## config.mk

```make
export PLATFORM = ihp-sg13g2
export DESIGN_NAME = shift_add_multiplier
export DESIGN_NICKNAME = d
export VERILOG_FILES = /design/src/rtl/alu_pkg.sv /design/src/rtl/adder.sv /design/src/rtl/shift_add_multiplier.sv
export SDC_FILE = /design/constraint.sdc
export NUM_CORES = 1
export LEC_CHECK = 0
export BUFFER_PORTS_ARGS = -buffer_cell sg13g2_buf_2
export CELL_PAD_IN_SITES_DETAIL_PLACEMENT = 1
export CELL_PAD_IN_SITES_GLOBAL_PLACEMENT = 1
export CORE_AREA = 18 18 152 122
export DETAILED_ROUTE_END_ITERATION = 6
export DIE_AREA = 0 0 170 140
export HOLD_SLACK_MARGIN = 0.15
export PLACE_DENSITY_LB_ADDON = 0.1
export SLEW_MARGIN = 20
export SYNTH_ARGS = -nofsm -noshare
export SYNTH_HDL_FRONTEND = slang
export SYNTH_SLANG_ARGS = --single-unit
```

## constraint.sdc

```tcl
create_clock -name clk -period 1.9 [get_ports clk]
set_clock_uncertainty 0.2 [all_clocks]
set_input_delay 0.19 -clock clk [delete_from_list [all_inputs] [get_ports clk]]
set_output_delay 0.19 -clock clk [all_outputs]
set_load 0.02 [all_outputs]
```

## src/rtl/alu_pkg.sv

```systemverilog
// Shared ALU definitions: multiplier sequencer states and datapath sizes.
package alu_pkg;

    localparam int MUL_WIDTH = 16;
    localparam int MUL_CNT_W = 4;

    typedef enum logic [1:0] {
        IDLE = 2'd0,
        RUN  = 2'd1,
        DONE = 2'd2
    } mul_state_e;

endpackage

```

## src/rtl/adder.sv

```systemverilog
// 16-bit carry-lookahead adder: four 4-bit groups with a lookahead carry chain across groups.
module adder (
    input  logic [15:0] a,
    input  logic [15:0] b,
    output logic [15:0] sum,
    output logic        carry
);

    logic [15:0] g;
    logic [15:0] p;
    logic [3:0]  grp_g;
    logic [3:0]  grp_p;
    logic [4:0]  grp_c;
    logic [15:0] c;

    // NOTE: every signal written here gets a default first, so no path can leave one unassigned and infer a latch.
    always_comb begin
        g     = a & b;
        p     = a ^ b;
        grp_g = '0;
        grp_p = '0;
        grp_c = '0;
        c     = '0;
        for (int i = 0; i < 4; i++) begin
            grp_g[i] = g[4*i+3]
                     | (p[4*i+3] & g[4*i+2])
                     | (p[4*i+3] & p[4*i+2] & g[4*i+1])
                     | (p[4*i+3] & p[4*i+2] & p[4*i+1] & g[4*i]);
            grp_p[i] = &p[4*i +: 4];
            grp_c[i+1] = grp_g[i] | (grp_p[i] & grp_c[i]);
        end
        // Group carries come from the lookahead chain; only the bits inside a group ripple.
        for (int i = 0; i < 4; i++) begin
            c[4*i] = grp_c[i];
            for (int k = 0; k < 3; k++) begin
                c[4*i+k+1] = g[4*i+k] | (p[4*i+k] & c[4*i+k]);
            end
        end
        sum   = p ^ c;
        carry = grp_c[4];
    end

endmodule

```

## src/rtl/shift_add_multiplier.sv

```systemverilog
// Sequential 16x16->32 unsigned shift-and-add multiplier reusing the 16-bit adder once per step.
// Build option MUL_EARLY_TERM_EN: finish as soon as the remaining multiplier bits are all zero.
module shift_add_multiplier
    import alu_pkg::*;
#(
    parameter int WIDTH = MUL_WIDTH,
    parameter int CNT_W = MUL_CNT_W
) (
    input  logic               clk,
    input  logic               rst_n,
    input  logic               in_valid,
    output logic               in_ready,
    input  logic [WIDTH-1:0]   a,
    input  logic [WIDTH-1:0]   b,
    output logic               out_valid,
    input  logic               out_ready,
    output logic [2*WIDTH-1:0] product
);

    localparam logic [CNT_W-1:0] LAST_STEP = CNT_W'(WIDTH - 1);

    mul_state_e       state_q, state_d;
    logic [WIDTH-1:0] mcand_q, mcand_d;
    logic [WIDTH-1:0] mq_q, mq_d;
    logic [WIDTH-1:0] acc_q, acc_d;
    logic [CNT_W-1:0] cnt_q, cnt_d;

    logic [WIDTH-1:0] add_b;
    logic [WIDTH-1:0] add_sum;
    logic             add_carry;

    assign add_b   = mq_q[0] ? mcand_q : '0;
    assign product = {acc_q, mq_q};

    adder u_adder (
        .a     (acc_q),
        .b     (add_b),
        .sum   (add_sum),
        .carry (add_carry)
    );

    always_comb begin
        state_d   = state_q;
        mcand_d   = mcand_q;
        mq_d      = mq_q;
        acc_d     = acc_q;
        cnt_d     = cnt_q;
        in_ready  = 1'b0;
        out_valid = 1'b0;
        case (state_q)
            IDLE: begin
                in_ready = 1'b1;
                if (in_valid) begin
                    mcand_d = a;
                    mq_d    = b;
                    acc_d   = '0;
                    cnt_d   = '0;
                    state_d = RUN;
                end
            end
            RUN: begin
`ifdef MUL_EARLY_TERM_EN
                // Unconsumed multiplier bits sit in the low WIDTH-cnt positions of mq.
                if ((mq_q & ({WIDTH{1'b1}} >> cnt_q)) == '0) begin
                    {acc_d, mq_d} = {acc_q, mq_q} >> (WIDTH - int'(cnt_q));
                    state_d       = DONE;
                end else begin
                    acc_d = {add_carry, add_sum[WIDTH-1:1]};
                    mq_d  = {add_sum[0], mq_q[WIDTH-1:1]};
                    cnt_d = cnt_q + CNT_W'(1);
                    if (cnt_q == LAST_STEP) begin
                        state_d = DONE;
                    end
                end
`else
                // The carry becomes the top bit of the shifted accumulator, so nothing is lost.
                acc_d = {add_carry, add_sum[WIDTH-1:1]};
                mq_d  = {add_sum[0], mq_q[WIDTH-1:1]};
                cnt_d = cnt_q + CNT_W'(1);
                if (cnt_q == LAST_STEP) begin
                    state_d = DONE;
                end
`endif
            end
            DONE: begin
                out_valid = 1'b1;
                if (out_ready) begin
                    state_d = IDLE;
                end
            end
            default: state_d = IDLE;
        endcase
    end

    // NOTE: state registers use non-blocking assignments so all of them update together from pre-edge values.
    always_ff @(posedge clk or negedge rst_n) begin
        if (!rst_n) begin
            state_q <= IDLE;
            mcand_q <= '0;
            mq_q    <= '0;
            acc_q   <= '0;
            cnt_q   <= '0;
        end else begin
            state_q <= state_d;
            mcand_q <= mcand_d;
            mq_q    <= mq_d;
            acc_q   <= acc_d;
            cnt_q   <= cnt_d;
        end
    end

endmodule

```

; ---- Word level (Yosys, flattened, before mapping)
; Index checks and enable logic that the tools add are counted.
[word_totals]
input_bits = 36
wordCells = 96
output_inout_bits = 34
regBits = 54
[classes]
bitwise_logic = 63
reduce_logical = 8
eq_ne = 6
n_mux = 13
addsub = 1
[ops]
columns = op, n
row1 = $pmux 16 s2, 2
row2 = $mux 16, 3
row3 = $and 1x1->1, 34
row4 = $xor 16x16->16, 2
row5 = $or 1x1->1, 26
row6 = $and 16x16->16, 1
row7 = $reduce_and 4->1, 3
row8 = $pmux 4 s2, 1
row9 = $mux 2, 3
row10 = $ne 2x2->1 const B, 3
row11 = $pmux 2 s3, 1
row12 = $add 4x1->4 const B, 1
row13 = $eq 4x4->1 const B, 1
row14 = $mux 4, 1
row15 = $reduce_and 2->1, 2
row16 = $reduce_and 3->1, 1
row17 = $eq 2x1->1 const B, 1
row18 = $eq 2x2->1 const B, 1
row19 = $logic_not 2->1, 1
row20 = $mux 1, 2
row21 = $reduce_bool 2->1, 1

; ---- Logic depth before layout (Yosys ltp)
[depth]
word_depth = 18
depth_mapped = 9
ltp_nobuf = 8

; ---- Modules after synthesis
; Synthesis repeated with hierarchy kept, for this count alone.
[hier_totals]
cells_unflattened = 313
area_unflattened_um2 = 5727.9
[modules_own_cells]
columns = module, instances, area_each_um2, cells_each, seq_area_each_um2
row1 = shift_add_multiplier, 1, 4483.3, 191, 2645.4
row2 = adder, 1, 1244.6, 122, 0.0

; ---- Worst setup path after synthesis
; Ideal clock, no wire load.
[synth_timing]
kind = reg-to-reg
start = reg acc_q[4]
end = reg acc_q[14]
stages_incl_launch_ff = 9
arrival_ns = 1.435
synth_period_minus_slack_ns = 1.756
path_buffers = 0
required_ns = 1.579
setup_ns = 0.121
setup_slack_ns = 0.144
path_cell_list = dfrbpq_1 -> nand2_1 -> a221oi_1 -> and4_1 -> a22oi_1 -> a21oi_2 -> o21ai_1 -> and4_1 -> or3_1
[synth_between]
elab_chain_len = 14
word_cells_on_any_way = 17
classes_between = mux (1) / bitwise (15) / reduce/logical (1)
[synth_rtl]
columns = element, line
row1 = from (decl), shift_add_multiplier.sv:25  ; logic [WIDTH-1:0] acc_q, acc_d;
row2 = from (signal assigned), shift_add_multiplier.sv:101  ; acc_q <= '0;
row3 = from (signal assigned), shift_add_multiplier.sv:107  ; acc_q <= acc_d;
row4 = $xor 16x16->16 / $and 16x16->16 (equally long branches), "adder.sv:19, adder.sv:18"
row5 = $reduce_and 4->1 / $and 1x1->1 (equally long branches), "adder.sv:29, adder.sv:28"
row6 = $and 1x1->1 / $or 1x1->1 (equally long branches), "adder.sv:30, adder.sv:28"
row7 = $or 1x1->1 (*), adder.sv:30  ; grp_c[i+1] = grp_g[i] | (grp_p[i] & grp_c[i]);
row8 = $and 1x1->1 (*), adder.sv:30
row9 = $or 1x1->1 (*), adder.sv:30
row10 = $and 1x1->1 (*), adder.sv:36  ; c[4*i+k+1] = g[4*i+k] | (p[4*i+k] & c[4*i+k]);
row11 = $or 1x1->1 (*), adder.sv:36
row12 = $and 1x1->1 (*), adder.sv:36
row13 = $or 1x1->1 (*), adder.sv:36
row14 = $and 1x1->1 (*), adder.sv:36
row15 = $or 1x1->1 (*), adder.sv:36
row16 = $xor 16x16->16 (*), adder.sv:39  ; sum = p ^ c;
row17 = $pmux 16 s2 (*), shift_add_multiplier.sv:50  ; case (state_q)
; Mark *: on every way between the ends. The rest lies on a longest branch, timed or not.
; A chain may end at the register's enable or synchronous reset.

; ---- Worst setup path in the final report
[layout_timing]
start = reg mcand_q[4]
end = reg acc_q[9]
[layout_between]
elab_chain_len = 11
word_cells_on_any_way = 14
classes_between = mux (2) / bitwise (11) / reduce/logical (1)
[layout_rtl]
columns = element, line
row1 = from (decl), shift_add_multiplier.sv:23  ; logic [WIDTH-1:0] mcand_q, mcand_d;
row2 = from (signal assigned), shift_add_multiplier.sv:105  ; mcand_q <= mcand_d;
row3 = $mux 16 (*), shift_add_multiplier.sv:32  ; assign add_b = mq_q[0] ? mcand_q : '0;
row4 = $xor 16x16->16 / $and 16x16->16 (equally long branches), "adder.sv:19, adder.sv:18"
row5 = $reduce_and 4->1 / $and 1x1->1 (equally long branches), "adder.sv:29, adder.sv:28"
row6 = $and 1x1->1 / $or 1x1->1 (equally long branches), "adder.sv:30, adder.sv:28"
row7 = $or 1x1->1 (*), adder.sv:30
row8 = $and 1x1->1 (*), adder.sv:36
row9 = $or 1x1->1 (*), adder.sv:36
row10 = $and 1x1->1 (*), adder.sv:36
row11 = $or 1x1->1 (*), adder.sv:36
row12 = $xor 16x16->16 (*), adder.sv:39
row13 = $pmux 16 s2 (*), shift_add_multiplier.sv:50
; Marks and branches as above.

==> results.ini <==
[final_layout]
mostFrequentLayoutCells = 77 x buf_2, 54 x dlygate4sd3_1, 53 x nand2_1, 51 x buf_1, 50 x dfrbpq_1
fin_util_pct = 56.99
diodes = 0
instances_no_fill = 549
area_growth_syn_to_layout_pct = 33.60
drive_above_1_share_pct = 17.30
layout_commonest_cell = buf_2
fin_nets = 585
stdcell_area_um2 = 7762

[power]
p_comb_share_pct = 48.6
peakVddDrop_uv = 8142
intPower_mw = 3.995
total_power_mw = 6.159
switching_share_pct = 35.13
switchingPower_mw = 2.164
powerDensity_nw_per_um2 = 793.5
p_seq_share_pct = 44.3
p_leak_nw = 363.8
p_clk_share_pct = 7.1

[floorplanning]
taps = 0
die_w_um = 170
io_pins = 70
coreArea_um2 = 13620
die-area_um2 = 23800
fp-row-count = 27
initial_utilization_pct = 42.66
die_y_um = 140

[place]
numPortBuffers = 69
dpl_cell_area_um2 = 6652
placedCellCount = 475
dp_hpwl_um = 10610
gp_congestion = 0.4707

[critical_path]
start_kind = flip-flop
crit_slowest_cell = dfrbpq_2
slowest_delay_ns = 0.20
path_buf_inv = 2
end_kind = flip-flop
crit_top_cell = buf_2
worstPathMaxFanout = 4
required_ns = 1.83
cp.arrival_ns = 1.74
criticalPathCategory = reg2reg
path_cells = o21ai_1, a221oi_1, buf_2, and4_1, a22oi_1, buf_2, a21o_2, xnor2_1, a21o_1, nand3_1
critical_path.top_delay_family = compound AO/OA/AOI/OAI gates

[cts]
cts_tree = built
htreeDepth = 3
clkTransAtPathRegs_ns = 0.06
root_buffer = buf_4
numClockSinks = 54
cts_buffers = 9
cts_buffer_depth = 2
clk_latency_ns = 0.24

[drt]
routed_wire_length_per_instance_um = 25.99
vias_per_cell = 5.738
vias = 3150
initialDrtViolationCount = 196
dr_wl_metal3_um = 5964
drtPass1Iterations = 4
drt-metal2-wl_um = 8159
drc = 0
drtAntennaViolNets = 0
wirelength_um = 14270
wl_metal4_um = 145

[sta]
rsz0062_at_grt = true
slew_violations = 0
setup_viol = 0
drv_fanout = 0
fmaxAchievable_ghz = 0.5502
fin_crit_sh_pct = 95.65
tightestPinTransition_ns = 0.2719
fin_crit_ns = 1.817
hold_viol = 0
relSlewSlack_pct = 89.16

[yosys]
ys_ff_latch = 54
synth_warnings = 1
synth.avg_cell_area_um2 = 15.49
yosysTopAreaCell = dfrbpq_1
syn-cell-area_um2 = 5810
synth_cells = 375
synthDistinctLibCells = 29
yosysTopAreaCellShare_pct = 45.54
yosysSeqAreaShare_pct = 45.54
yosys-top-cells-area = dfrbpq_1 46%, nand2_1 6.6%, mux2_1 5.3%
syn_nets = 411

[worst_hold_path]
min_path_type = reg2reg

[outcome]
status = finished clean

[job]
max_cap_viol_count = 0

[global_route]
grt-ovfl-total = 0
grt_max_degree = 9
grt_pass1_wl_um = 22760
grt_pass1_vias = 3439
antenna_found_initial = 0
track_usage_pct = 8.331

-- state kept, by name, summed over array words and instances, names as in the netlist --
signal / count
mq_q: 16
acc_q: 16
state_q: 2
mcand_q: 16
cnt_q: 4
-- logic make-up (layout without fill, tap and decap cells) --
group | Yosys count | count (layout) | synth area share, %
AND/OR/NAND/NOR | 140 | 140 | 20.36
AO/OA/AOI/OAI | 96 | 96 | 17.11
flip-flops | 54 | 54 | 45.54
buffers and inverters | 41 | 215 | 4.935
XOR/XNOR | 27 | 27 | 6.746
multiplexers | 17 | 17 | 5.310
-- cell type report --
class / count / area (um2)
clock inverter: 2 / 10.89
inverter: 22 / 132.5
clock buffer: 9 / 130.6
fill: 937 / 5857
multi-input combinational: 280 / 2885
sequential: 54 / 2653
timing repair buffer: 182 / 1950
-- worst reg2reg max path, stage by stage, from the launching register on --
cell and delay, ns:
dfrbpq_2 0.20, o21ai_1 0.08, a221oi_1 0.18, buf_2 0.14, and4_1 0.16, a22oi_1 0.13
buf_2 0.12, a21o_2 0.15, xnor2_1 0.13, a21o_1 0.14, nand3_1 0.06
-- power by group through the flow --
| stage | clock, mW | combinational (mW) | sequential [mW] |
|---|---|---|---|
| after CTS | 0.451 | 2.95 | 2.73 |
| after floorplan | 0 | 1.60 | 2.82 |
| after detailed placement | 0 | 2.57 | 2.75 |
| after global placement | 0 | 2.49 | 2.74 |
| final | 0.436 | 2.99 | 2.73 |
| after global routing | 0.492 | 3.32 | 2.79 |
-- synth_stat cells --
| cell | number |
|---|---|
| dfrbpq_1 | 54 |
| nand2_1 | 53 |
| o21ai_1 | 31 |
| a21oi_1 | 28 |
| nor2_1 | 23 |
| inv_1 | 21 |
| xnor2_1 | 19 |
| and2_1 | 18 |
| buf_1 | 18 |
| mux2_1 | 17 |
| a22oi_1 | 16 |
| nand3_1 | 16 |
| a21o_1 | 11 |
| nor3_1 | 10 |
| a221oi_1 | 8 |
| xor2_1 | 8 |
| nand4_1 | 4 |
| and4_1 | 3 |
| nor2b_1 | 3 |
| a21oi_2 | 2 |
| and3_1 | 2 |
| nand3b_1 | 2 |
| nor4_1 | 2 |
| buf_8 | 1 |
| inv_8 | 1 |
| nand2b_1 | 1 |
| or2_1 | 1 |
| or3_1 | 1 |
| or4_1 | 1 |
-- timing repair --
action                                 in CTS  in global routing
hold buffers                               53                  1
endpoints found under the hold margin      37                  1
gates cloned                                0                  0
setup buffers                               2                  7
pin swaps                                   2                  4
resized for setup                           0                  9
setup endpoints to repair                   1                 13
-- metrics by stage --
| step | hold slack (ns) | setup TNS (ns) | worst slack, ns |
|---|---|---|---|
| global placement | 0.08325 | 0 | 0.1761 |
| CTS | 0.1509 | 0 | 0.01615 |
| floorplan | 0.08701 | 0 | 0.1440 |
| detailed placement | 0.09404 | 0 | 0.02815 |
| global route | 0.1783 | -0.02658 | -0.02078 |
| finish | 0.1500 | 0 | 0.08258 |
-- final timing paths --
path	start	to	slack, ns	cells past startpoint
min in group asynchronous	rst_n	acc_q[12]$_DFFE_PN0P_	0.37	2
max	mcand_q[4]$_DFFE_PN0P_	acc_q[9]$_DFFE_PN0P_	0.08	10
max in group asynchronous	rst_n	acc_q[2]$_DFFE_PN0P_	0.67	4
min reg2reg	cnt_q[0]$_DFFE_PN0P_	cnt_q[0]$_DFFE_PN0P_	0.15	2
min	cnt_q[0]$_DFFE_PN0P_	cnt_q[0]$_DFFE_PN0P_	0.15	2
max reg2reg	mcand_q[4]$_DFFE_PN0P_	acc_q[9]$_DFFE_PN0P_	0.08	10
-- metal layers --
metal	global-route usage, %	share of wire [%]
Metal2	21.62	57
Metal4	0.09625	1.0
Metal5	0	0
Metal3	12.67	42
Power figures use the tool's default switching activity.
